[src/rtl/arb_pkg.sv]
// Shared definitions for the round-robin arbiter and its client port.
//   NUM_CLIENTS_DFLT : default client count (req/gnt width)
//   state_e          : client-port FSM states
//   cnt_w()          : pending-counter width for a given saturation limit
//   is_onehot()      : exactly-one-bit-set test, also used by the arbiter
package arb_pkg;

  localparam int NUM_CLIENTS_DFLT = 3;

  typedef enum logic {
    IDLE  = 1'b0,
    BURST = 1'b1
  } state_e;

  function automatic int cnt_w(input int pend_max);
    return (pend_max < 1) ? 1 : $clog2(pend_max + 1);
  endfunction

  // Callers zero-extend narrower vectors to 32 bits.
  function automatic logic is_onehot(input logic [31:0] v);
    return (v != 32'd0) && ((v & (v - 32'd1)) == 32'd0);
  endfunction

endpackage

[src/rtl/arb_pend_counter.sv]
// Per-client saturating pending-burst counter.
//   clk, rst  : clock, synchronous active-high reset
//   want      : +1 request pulse
//   dec       : -1 on the edge that ends this client's burst
//   count     : current pending bursts (0..PEND_MAX)
//   overflow  : combinational pulse when a want is dropped at saturation
module arb_pend_counter
  import arb_pkg::*;
#(
  parameter int PEND_MAX = 7,
  parameter int CNT_W    = cnt_w(PEND_MAX)
) (
  input  logic             clk,
  input  logic             rst,
  input  logic             want,
  input  logic             dec,
  output logic [CNT_W-1:0] count,
  output logic             overflow
);

  logic [CNT_W-1:0] count_q, count_d;

  // want and dec together cancel; dec never underflows.
  always_comb begin
    count_d  = count_q;
    overflow = 1'b0;
    if (want && !dec) begin
      if (count_q == CNT_W'(PEND_MAX)) overflow = 1'b1;
      else                             count_d  = count_q + 1'b1;
    end else if (!want && dec && (count_q != '0)) begin
      count_d = count_q - 1'b1;
    end
  end

  always_ff @(posedge clk) begin
    if (rst) count_q <= '0;
    else     count_q <= count_d;
  end

  assign count = count_q;

endmodule

[src/rtl/arb_client_port.sv]
// Requester side of the round-robin arbiter req/gnt interface.
// Counts per-client want pulses, requests while idle, and on an accepted
// one-hot grant runs a BURST_LEN-beat burst for the winner.
//   clk, rst    : clock, synchronous active-high reset
//   want        : per-client request pulses
//   gnt         : one-hot grant from the arbiter (combinational from req)
//   req         : request vector to the arbiter (only in IDLE)
//   owner       : one-hot owner of the current burst, 0 when idle
//   beat_valid  : high on each burst beat
//   last_beat   : high on the final beat
//   done        : per-client pulse on the owner's final beat
//   overflow    : per-client pulse when a want is dropped at saturation
//   gnt_err     : sticky illegal-grant flag, only with ARB_CLIENT_GNT_CHECK_EN
module arb_client_port
  import arb_pkg::*;
#(
  parameter int NUM_CLIENTS = NUM_CLIENTS_DFLT,
  parameter int BURST_LEN   = 4,
  parameter int PEND_MAX    = 7
) (
  input  logic                   clk,
  input  logic                   rst,
  input  logic [NUM_CLIENTS-1:0] want,
  input  logic [NUM_CLIENTS-1:0] gnt,
  output logic [NUM_CLIENTS-1:0] req,
  output logic [NUM_CLIENTS-1:0] owner,
  output logic                   beat_valid,
  output logic                   last_beat,
  output logic [NUM_CLIENTS-1:0] done,
  output logic [NUM_CLIENTS-1:0] overflow
`ifdef ARB_CLIENT_GNT_CHECK_EN
  ,
  output logic                   gnt_err
`endif
);

  localparam int CNT_W  = cnt_w(PEND_MAX);
  localparam int BEAT_W = (BURST_LEN > 1) ? $clog2(BURST_LEN) : 1;

  state_e                             state_q, state_d;
  logic [NUM_CLIENTS-1:0]             owner_q, owner_d;
  logic [BEAT_W-1:0]                  beat_q, beat_d;
  logic [NUM_CLIENTS-1:0][CNT_W-1:0]  pend;
  logic [NUM_CLIENTS-1:0]             pend_nz;
  logic [NUM_CLIENTS-1:0]             dec;
  logic                               gnt_ok;

  for (genvar g = 0; g < NUM_CLIENTS; g++) begin : g_pend
    arb_pend_counter #(.PEND_MAX(PEND_MAX), .CNT_W(CNT_W)) u_pend (
      .clk      (clk),
      .rst      (rst),
      .want     (want[g]),
      .dec      (dec[g]),
      .count    (pend[g]),
      .overflow (overflow[g])
    );
    assign pend_nz[g] = |pend[g];
  end

  // A grant is taken only if it is one-hot and names a requester.
  assign gnt_ok = is_onehot(32'(gnt)) && |(gnt & req);

  always_comb begin
    state_d    = state_q;
    owner_d    = owner_q;
    beat_d     = beat_q;
    req        = '0;
    beat_valid = 1'b0;
    last_beat  = 1'b0;
    done       = '0;
    dec        = '0;
    case (state_q)
      IDLE: begin
        req = pend_nz;
        if (gnt_ok) begin
          owner_d = gnt;
          beat_d  = BEAT_W'(BURST_LEN - 1);
          state_d = BURST;
        end
      end
      BURST: begin
        beat_valid = 1'b1;
        if (beat_q == '0) begin
          last_beat = 1'b1;
          done      = owner_q;
          dec       = owner_q;
          owner_d   = '0;
          state_d   = IDLE;
        end else begin
          beat_d = beat_q - 1'b1;
        end
      end
      default: state_d = IDLE;
    endcase
  end

  always_ff @(posedge clk) begin
    if (rst) begin
      state_q <= IDLE;
      owner_q <= '0;
      beat_q  <= '0;
    end else begin
      state_q <= state_d;
      owner_q <= owner_d;
      beat_q  <= beat_d;
    end
  end

  assign owner = owner_q;

`ifdef ARB_CLIENT_GNT_CHECK_EN
  logic gnt_err_q, gnt_err_d;

  // Zero/multi-hot/stray grant while requesting, or any grant mid-burst.
  always_comb begin
    gnt_err_d = gnt_err_q;
    if ((state_q == IDLE) && (req != '0) && !gnt_ok) gnt_err_d = 1'b1;
    if ((state_q == BURST) && (gnt != '0))           gnt_err_d = 1'b1;
  end

  always_ff @(posedge clk) begin
    if (rst) gnt_err_q <= 1'b0;
    else     gnt_err_q <= gnt_err_d;
  end

  assign gnt_err = gnt_err_q;
`endif

endmodule

[config.mk]
export PLATFORM = ihp-sg13g2
export DESIGN_NAME = arb_client_port
export DESIGN_NICKNAME = d
export VERILOG_FILES = /design/src/rtl/arb_pkg.sv /design/src/rtl/arb_pend_counter.sv /design/src/rtl/arb_client_port.sv
export SDC_FILE = /design/constraint.sdc
export NUM_CORES = 1
export LEC_CHECK = 0
export BUFFER_PORTS_ARGS = -buffer_cell sg13g2_buf_2
export CAP_MARGIN = 20
export CORE_MARGIN = 22
export CORE_UTILIZATION = 52
export CTS_CLUSTER_DIAMETER = 100
export DETAILED_ROUTE_END_ITERATION = 7
export GPL_TIMING_DRIVEN = 1
export PLACE_DENSITY_LB_ADDON = 0.12
export SLEW_MARGIN = 20
export SYNTH_ARGS = -nofsm -noshare
export SYNTH_HDL_FRONTEND = slang
export SYNTH_SLANG_ARGS = --single-unit
[constraint.sdc]
create_clock -name clk -period 0.93 [get_ports clk]
set_input_delay 0.186 -clock clk [delete_from_list [all_inputs] [get_ports clk]]
set_output_delay 0.186 -clock clk [all_outputs]
set_load 0.01 [all_outputs]
# Word level (Yosys, flattened, before mapping)
# Cells that the tools add are included.
[op_classes] order_cmp=0 bitwise=3 n_mux=30 div=0 reduce_logical=35 n_addsub=8 n_eq_ne=9 n_shift=0 n_mul=0
[op_table] cell="two-way mux 3 bit" count=14
[op_table] cell="AND 3 x 32 -> 32 bit" count=1
[op_table] cell="logical NOT 32 bit" count=1
[op_table] cell="nonzero test 3 bit" count=4
[op_table] cell="OR reduction 3 bit" count=4
[op_table] cell="logical AND 1 bit" count=11
[op_table] cell="two-way mux 1 bit" count=11
[op_table] cell="inequality test 2 bit, second input constant" count=5
[op_table] cell="AND reduction 2 bit" count=5
[op_table] cell="adder 3 x 1 -> 3 bit, second input constant" count=3
[op_table] cell="== test 3 bit, second input constant" count=3
[op_table] cell="subtractor 3 x 1 -> 3 bit, second input constant" count=3
[op_table] cell="logical NOT 1 bit" count=6
[op_table] cell="one-hot mux 3 bit (2 select lines)" count=1
[op_table] cell="nonzero test 2 bit" count=3
[op_table] cell="two-way mux 2 bit" count=2
[op_table] cell="one-hot mux 2 bit (2 select lines)" count=1
[op_table] cell="subtractor 3 x 1 -> 4 bit, second input constant" count=1
[op_table] cell="AND 3 bit" count=1
[op_table] cell="logical NOT 2 bit" count=1
[op_table] cell="inequality test 2 x 1 -> 1 bit, second input constant" count=1
[op_table] cell="one-hot mux 1 bit (2 select lines)" count=1
[op_table] cell="subtractor 2 x 1 -> 2 bit, second input constant" count=1
[op_table] cell="inverter 1 bit" count=1
[totals] mem_bits_rw=0 latchBits=0 in_bits=8 out_inout_bits=14 register_bits=15 elab_cells=91 rom_bits=0 mem_count=0

# Longest topological paths before layout
# Gate-level depths: netlist of the first run.
[depth] ltp_word=7 mapped_depth=6

# Hierarchy
# A second synthesis of the first run with hierarchy kept.
[hier_totals] hier_cells=133 area_unflattened_um2=1901.4
[by_module_without_submodules] module="arb_pend_counter" area_each_um2=381.0 instances=3 cells_each=26
[by_module_without_submodules] module="arb_client_port" area_each_um2=758.3 instances=1 cells_each=55

# Worst setup path before layout of the first run
# No wires, ideal clock.
[synth_timing] path_kind="flip-flop to output port" startpoint="register state_q" endpoint="output overflow[1]" path_stages_with_launch=6 arrival_ns=0.731 n_path_buf=2 setup_slack_ns=0.013 required_ns=0.744 path_cell_list="dfrbpq_1 -> buf_8 -> and2_1 -> a21oi_2 -> and4_1 -> buf_1"
[synth_between] elab_chain_len=4
[synth_rtl] item="start: declaration" line_no="arb_client_port.sv:40" text="state_e state_q, state_d;"
[synth_rtl] item="start signal: assignment" line_no="arb_client_port.sv:103" text="state_q <= state_d;"
[synth_rtl] item="two-way mux 3 bit" line_no="arb_client_port.sv:72" text="case (state_q)"
[synth_rtl] item="logical NOT 1 bit" line_no="arb_pend_counter.sv:27" text="if (want && !dec) begin"
[synth_rtl] item="logical AND 1 bit" line_no="arb_pend_counter.sv:27"
[synth_rtl] item="two-way mux 1 bit" line_no="arb_pend_counter.sv:27"
[synth_rtl] item="end: declaration" line_no="arb_client_port.sv:30" text="output logic [NUM_CLIENTS-1:0] overflow"
# Every way passes these cells.

# Worst setup path after layout of the first run
[layout_timing] startpoint="register beat_q[0]" endpoint="register g_pend[0].u_pend.count_q[0]"
[layout_between] elab_chain_len=7 word_cells_on_any_way=11 classes_between="eq/ne (1); mux (3); reduce/logical (7)"
[layout_rtl] item="start: declaration" line_no="arb_client_port.sv:42" text="logic [BEAT_W-1:0] beat_q, beat_d;"
[layout_rtl] item="start signal: assignment" line_no="arb_client_port.sv:105" text="beat_q <= beat_d;"
[layout_rtl] item="logical NOT 2 bit *" line_no="arb_client_port.sv:83" text="if (beat_q == '0) begin"
[layout_rtl] item="two-way mux 3 bit *" line_no="arb_client_port.sv:83"
[layout_rtl] item="two-way mux 3 bit *" line_no="arb_client_port.sv:72"
[layout_rtl] item="logical NOT 1 bit or logical AND 1 bit (tied branches)" line_no="arb_pend_counter.sv:27, arb_pend_counter.sv:30"
[layout_rtl] item="logical AND 1 bit, on equally long branches" line_no="arb_pend_counter.sv:27, arb_pend_counter.sv:30"
[layout_rtl] item="inequality test 2 bit (no line) or nonzero test 2 bit (tied branches)"
[layout_rtl] item="AND reduction 2 bit (no line)"
[layout_rtl] item="end signal: assignment" line_no="arb_pend_counter.sv:37" text="else count_q <= count_d;"
[layout_rtl] item="end: declaration" line_no="arb_pend_counter.sv:21" text="logic [CNT_W-1:0] count_q, count_d;"
# Every way passes the cells marked *; elsewhere a longest branch is shown, timed or not.
# A chain may end at the register's enable or synchronous reset.

==> results of run 1 <==
==> routing by layer <==
layer | up-vias | GRT usage [%]
Metal5 | - | 0
Metal4 | 0 | 0
Metal3 | 38 | 8.00
Metal2 | 618 | 15.6
Metal1 | 734 | -
==> stage by stage <==
stage | total power (W) | setup TNS (ns) | worst slack (ns) | hold WS (ns)
finish | 0.00162 | -0.829 | -0.0896 | 0.175
global route | 0.00169 | -1.75 | -0.148 | 0.161
CTS | 0.00158 | -0.812 | -0.0894 | 0.162
detailed placement | 0.00124 | -0.0129 | -0.0129 | 0.367
global placement | 0.00123 | 0 | 0.0181 | 0.362
floorplan | 0.00117 | 0 | 0.0130 | 0.309
==> logic make-up (layout without fill, tap and decap cells) <==
group                  after synthesis  in the layout  share of synthesized area (%)
other                                1             15                          0.320
buffers and inverters               27             90                           11.0
and+or+nand+nor                     86             86                           40.9
DFF                                 15             15                           32.4
AOI/OAI and AO/OA                   35             35                           15.4
==> cell type report <==
class	instances	area share, %
clock buffers	5	1.49
clock inverters	1	0.178
inverters	11	1.96
multi-input cells	121	44.7
flip-flops and latches	15	24.6
tie cells	15	3.57
repair buffers	73	23.5
==> flip-flops by register name, summed over array words and instances, names as in the netlist <==
register and cells:
g_pend.u_pend.count 9, owner 3, beat_q 2, state_q 1
==> synth_stat cells <==
cell | n | area [sq um]
a21oi_1 | 17 | 154
nor2_1 | 16 | 116
dfrbpq_1 | 15 | 735
buf_1 | 11 | 79.8
inv_1 | 11 | 59.9
o21ai_1 | 10 | 90.7
nor3_1 | 9 | 81.6
nand2b_1 | 7 | 63.5
nor4_1 | 7 | 76.2
and2_1 | 6 | 54.4
nand4_1 | 6 | 65.3
nor4_2 | 6 | 131
and4_1 | 4 | 58.1
nand2_1 | 4 | 29.0
or2_1 | 4 | 36.3
or4_1 | 4 | 58.1
a22oi_1 | 3 | 32.5
and3_1 | 3 | 38.1
nor2b_1 | 3 | 27.2
nor3_2 | 3 | 49.0
a21oi_2 | 2 | 29.0
a221oi_1 | 2 | 29.0
buf_2 | 2 | 18.1
buf_8 | 2 | 47.2
a21o_1 | 1 | 12.7
buf_16 | 1 | 45.4
nand2_2 | 1 | 10.9
nand3_1 | 1 | 9.07
nand3b_1 | 1 | 12.7
nor2_2 | 1 | 10.9
tiehi | 1 | 7.26
==> power by group <==
| group | switching (W) | internal (W) |
|---|---|---|
| clock | 0.000144 | 0.000109 |
| combinational | 0.000216 | 0.000213 |
| sequential | 0.0000203 | 0.000921 |
==> worst max-delay path, stage by stage (launching register included) <==
cell and delay, ns:
dfrbpq_2 0.20, or2_2 0.17, buf_8 0.09, buf_2 0.09, nor3_2 0.16, o21ai_1 0.10, a21oi_1 0.07
==> what timing repair did <==
item,CTS,global route
setup endpoints to repair,14,24
resized for setup,29,17
setup buffers,18,6
hold endpoints to repair,0,0
gates cloned,0,0
hold buffers,0,0
pin swaps,23,14
==> final timing paths <==
kind                          endpoint  slack [ns]  depth (start not counted)
min          g_pend[0].u_pend.count[2]        0.18                          2
max          g_pend[0].u_pend.count[0]       -0.09                          6
max reg2reg  g_pend[0].u_pend.count[0]       -0.09                          6
min reg2reg                  beat_q[1]        0.41                          2
==> qor.txt, run 1 <==
Initial Utilization: 53.7%
Maximum Capacitance Violations: 0
Port Buffer Count: 21
Fin crit period: 1.02 ns
Vias in the first global route: 1276
Kind of path behind the tightest hold check: input pin to flip-flop
Vias: 1390
Status: complete, but fails checks
VDD IR max: 3300 uV
Gate Count Post-Synth: 164
Metal4 wire len: 179 microns
Core Region: 4230 sq um
Startpoint of the worst register-to-register path: beat_q[0]
DRT iter0 DRCs: 81
Vias/cell: 5.77
Clock sink count: 15
Routed wire length per instance: 20.9 microns
Synth warn: 1
TritonRoute pass-1 iters: 4
Area post-placement: 2620 sq um
TritonCTS Buffers: 5
Post-DP HPWL: 3.66 mm
Slew headroom: 92.6%
Antenna Nets Post-Route: 0
Die H: 110 microns
Wire length on Metal3: 1.90 mm
Congestion Overflow GR: 0
Final setup vio count: 14
Hold Path Origin: rst
Worst EP required: 0.99 ns
Register area share after synthesis: 32.4%
Crit Path Category: flip-flop to flip-flop
Skew-Pair Late Insertion Delay: 0.19 ns
CTS tree: done
CP startpoint: beat_q[0]
Remaining DRCs: 0
First-pass GRT wire length: 7.59 mm
All-Layer GR Usage: 5.66%
Metal2 WL: 2.96 mm
H-tree Lvls: 2
Pin count of the biggest net entering global routing: 9
Tcrit/Tclk final: 110%
Final instance area: 3050 sq um
Routed WL: 5.03 mm
RSZ-0062 raised after global routing: true
Leak: 88.7 nW
Pins Over Slew Limit: 0
Most common cell after layout, fill and taps aside: buf_2
Antenna Cells: 0
Mean Syn Cell Area: 13.8 sq um
Die area: 12100 sq um
Register bit total from synthesis: 15
Most frequent cells in the layout: buf_2 (37), buf_1 (33), a21oi_1 (15), tiehi (15), inv_1 (12)
Area of the multi-input gates: 1360 sq um
Row Count: 17
PD cells: 532 nW/um^2
Fmax: 981 MHz
Clk slew on worst S/H paths: 0.05 ns
# Taps: 0
Max Used Layer: Metal4
Nets: 250
Worst Skew: 0.00718 ns
CTS root buf: buf_2
Io pins: 22
Synth unique cells: 31
Worst setup SP type: flip-flop
Non-Filler Instances: 241
Failing checks: negative setup slack
Sequential cell area: 749 sq um
Setup ws final: -0.0896 ns
Share of layout cells above drive strength 1: 35.3%
Fill count: 230
Placed Cells: 213
Final hold violations: 0
Post-Syn Area: 2270 sq um
Tightest Pin Transition: 0.186 ns
Crit path DAT: 1.08 ns
Max-fanout violation count: 0
Layout Utilization: 72.2%
CTS max path bufs: 2
Setup crit end kind: flip-flop
Die width: 110 microns
Area delta synth->final: 34.6%
GP Congestion: 0.483
Initial antenna violation count: 0
Maximum fanout along the worst path: 4
No activity file was read; power rests on OpenSTA's default activity.
==> run 2: changes to the inputs <==
--- a/config.mk
+++ b/config.mk
@@ -7,7 +7,6 @@
 export LEC_CHECK = 0
 export BUFFER_PORTS_ARGS = -buffer_cell sg13g2_buf_2
 export CAP_MARGIN = 20
-export CORE_MARGIN = 22
 export CORE_UTILIZATION = 52
 export CTS_CLUSTER_DIAMETER = 100
 export DETAILED_ROUTE_END_ITERATION = 7
==> qor.txt, run 2 (same netlist as run 1, synthesis figures left out) <==
Critical path's top delay family: simple AND/OR/NAND/NOR gates (unchanged)
Placed Cells: 211 (was 213)
Fin crit period: 1.02 ns (about the same)
Reg-to-reg critical path endpoint: g_pend[1].u_pend.count[1] (was g_pend[0].u_pend.count[0])
Tcrit/Tclk final: 110% (about the same)
Hold Path Origin: rst (unchanged)
Wire length on Metal3: 1.98 mm (was 1.90 mm)
Max-fanout violation count: 0 (unchanged)
CTS tree: done (unchanged)
Reg power frac: 58.8% (was 58.0%)
Final hold violations: 0 (unchanged)
Pre-CTS setup slack: -0.0390 ns (was -0.0129 ns)
PD cells: 539 nW/um^2 (was 532 nW/um^2)
# Taps: 0 (unchanged)
Hold Buf Count CTS: 0 (unchanged)
Core Region: 4230 sq um (unchanged)
Initial Utilization: 53.7% (unchanged)
CP max-delay cell: dfrbpq_2 (unchanged)
Worst Hold Path EP: g_pend[0].u_pend.count[2] (unchanged)
Crit Path Category: flip-flop to output port (was flip-flop to flip-flop)
Largest register FFs: 9 (unchanged)
Post-DP HPWL: 3.43 mm (was 3.66 mm)
Pwr Total: 0.00161 W (was 0.00162 W)
GP Congestion: 0.493 (was 0.483)
Pins Over Slew Limit: 0 (unchanged)
Metal4 wire len: 153 microns (was 179 microns)
Maximum fanout along the worst path: 3 (was 4)
Antenna Cells: 0 (unchanged)
Row Count: 17 (unchanged)
Reg-to-reg setup timing slack: -0.05 ns (was -0.09 ns)
Crit path buf inv count: 2 (unchanged)
Worst EP required: 0.74 ns (was 0.99 ns)
VDD IR max: 11600 uV (was 3300 uV)
Routed wire length per instance: 20.7 microns (was 20.9 microns)
Slew headroom: 92.4% (was 92.6%)
Pint: 0.00123 W (was 0.00124 W)
Die width: 101 microns (was 110 microns)
Hold depth: 2 (unchanged)
Die H: 101 microns (was 110 microns)
All-Layer GR Usage: 6.46% (was 5.66%)
H-tree Lvls: 2 (unchanged)
Vias: 1378 (was 1390)
Routed WL: 4.75 mm (was 5.03 mm)
CP startpoint: beat_q[1] (was beat_q[0])
Maximum Capacitance Violations: 0 (unchanged)
Vias/cell: 6.02 (was 5.77)
Area delta synth->final: 31.8% (was 34.6%)
CTS root buf: buf_2 (unchanged)
Nets: 238 (was 250)
DRT iter0 DRCs: 96 (was 81)
Initial antenna violation count: 0 (unchanged)
Worst Skew: 0.00662 ns (was 0.00718 ns)
Port Buffer Count: 21 (unchanged)
Pin count of the biggest net entering global routing: 9 (unchanged)
Share of layout cells above drive strength 1: 36.2% (was 35.3%)
Io pins: 22 (unchanged)
Worst setup SP type: flip-flop (unchanged)
Setup crit end kind: output port (was flip-flop)
Layout Utilization: 70.7% (was 72.2%)
Congestion Overflow GR: 0 (unchanged)
Critical Path, Cell by Cell: or2_1, buf_8, nor2_2, nor2_2, buf_2 (was or2_2, buf_8, buf_2, nor3_2, o21ai_1, a21oi_1)
Final hold slack: 0.180 ns (was 0.175 ns)
Startpoint of the worst register-to-register path: beat_q[1] (was beat_q[0])
Clk slew on worst S/H paths: 0.05 ns (about the same)
Switching fraction of total power: 23.7% (was 23.4%)
Net Sw Power: 0.000382 W (was 0.000380 W)
Most common cell after layout, fill and taps aside: buf_2 (unchanged)
Remaining DRCs: 0 (unchanged)
Most frequent cells in the layout: buf_2 (32), buf_1 (25), tiehi (15), a21oi_1 (14), inv_1 (12) (was buf_2 (37), buf_1 (33), a21oi_1 (15), tiehi (15), inv_1 (12))
CTS max path bufs: 2 (unchanged)
Tightest Pin Transition: 0.191 ns (was 0.186 ns)
Metal2 WL: 2.61 mm (was 2.96 mm)
Clock sink count: 15 (unchanged)
Status: complete, but fails checks (unchanged)
Skew-Pair Late Insertion Delay: 0.19 ns (about the same)
Crit path DAT: 0.84 ns (was 1.08 ns)
Reg2reg path depth: 5 (was 6)
Die area: 10200 sq um (was 12100 sq um)
Most used cell, CP: nor2_2
Kind of path behind the tightest hold check: input pin to flip-flop (unchanged)
Vias in the first global route: 1291 (was 1276)
Slowest stage delay, CP: 0.20 ns (about the same)
Fmax: 976 MHz (was 981 MHz)
Failing checks: negative setup slack (unchanged)
Non-Filler Instances: 229 (was 241)
First-pass GRT wire length: 7.58 mm (was 7.59 mm)
Antenna Nets Post-Route: 0 (unchanged)
Setup ws final: -0.0943 ns (was -0.0896 ns)
RSZ-0062 raised after global routing: true (unchanged)
Clock power share: 16.5% (was 15.6%)
TritonRoute pass-1 iters: 4 (unchanged)
Leak: 96.1 nW (was 88.7 nW)
Combinational share of power: 24.7% (was 26.4%)
TritonCTS Buffers: 5 (unchanged)
Final setup vio count: 15 (was 14)
## run 2: cell count changes in the layout (fill, tap and decap cells not counted), moves of 2 or more
cell / change
buf_4: +2
buf_8: -2
dfrbpq_2: +2
buf_1: -8
dfrbpq_1: -2
buf_2: -5
## run 2: metal layers
metal / vias to the layer above / track usage [%] / part of all wire, %
Metal1: 715 / - / -
Metal2: 622 / 17.1 / 55
Metal3: 41 / 9.61 / 42
Metal4: 0 / 0.189 / 3.2
Metal5: - / 0 / 0
## run 2: power groups by stage
stage	logic, W	registers (W)	clock network (W)
6_report	0.000398	0.000948	0.000265
5_1_grt	0.000432	0.000950	0.000296
4_1_cts	0.000337	0.000941	0.000275
3_5_place_dp	0.000296	0.000949	0
3_3_place_gp	0.000289	0.000948	0
2_1_floorplan	0.000218	0.000949	0
## run 2: timing repair
action | 4_1_cts | 5_1_grt
setup buffers | 8 | 5
endpoints found under the setup margin | 21 | 25
cloned | 0 | 0
pin swaps | 12 | 12
resized for setup | 23 | 24
## run 2: how the worst max path moves through the flow
stage | endpoint | depth (start not counted)
6_report | overflow[0] | 5
5_1_grt | overflow[1] | 4
4_1_cts | overflow[0] | 4
3_5_place_dp | g_pend[0].u_pend.count[0] | 5
3_3_place_gp | g_pend[0].u_pend.count[0] | 5
2_1_floorplan | overflow[1] | 5
## run 2: area by class of cell
cell class                 instances  area (sq um)
multi-input combinational        121          1370
fill                             208          1240
sequential                        15           753
timing repair buffer              61           642
tie                               15           109
inverter                          11          59.9
clock buffer                       5          45.4
clock inverter                     1          5.44
## run 2: stage by stage
step,setup TNS (ns),instance area (sq um)
5_1_grt,-1.77,2990
6_report,-0.646,2990
3_3_place_gp,-0.0112,2610
3_5_place_dp,-0.0850,2610
2_1_floorplan,0,2370
4_1_cts,-0.641,2820
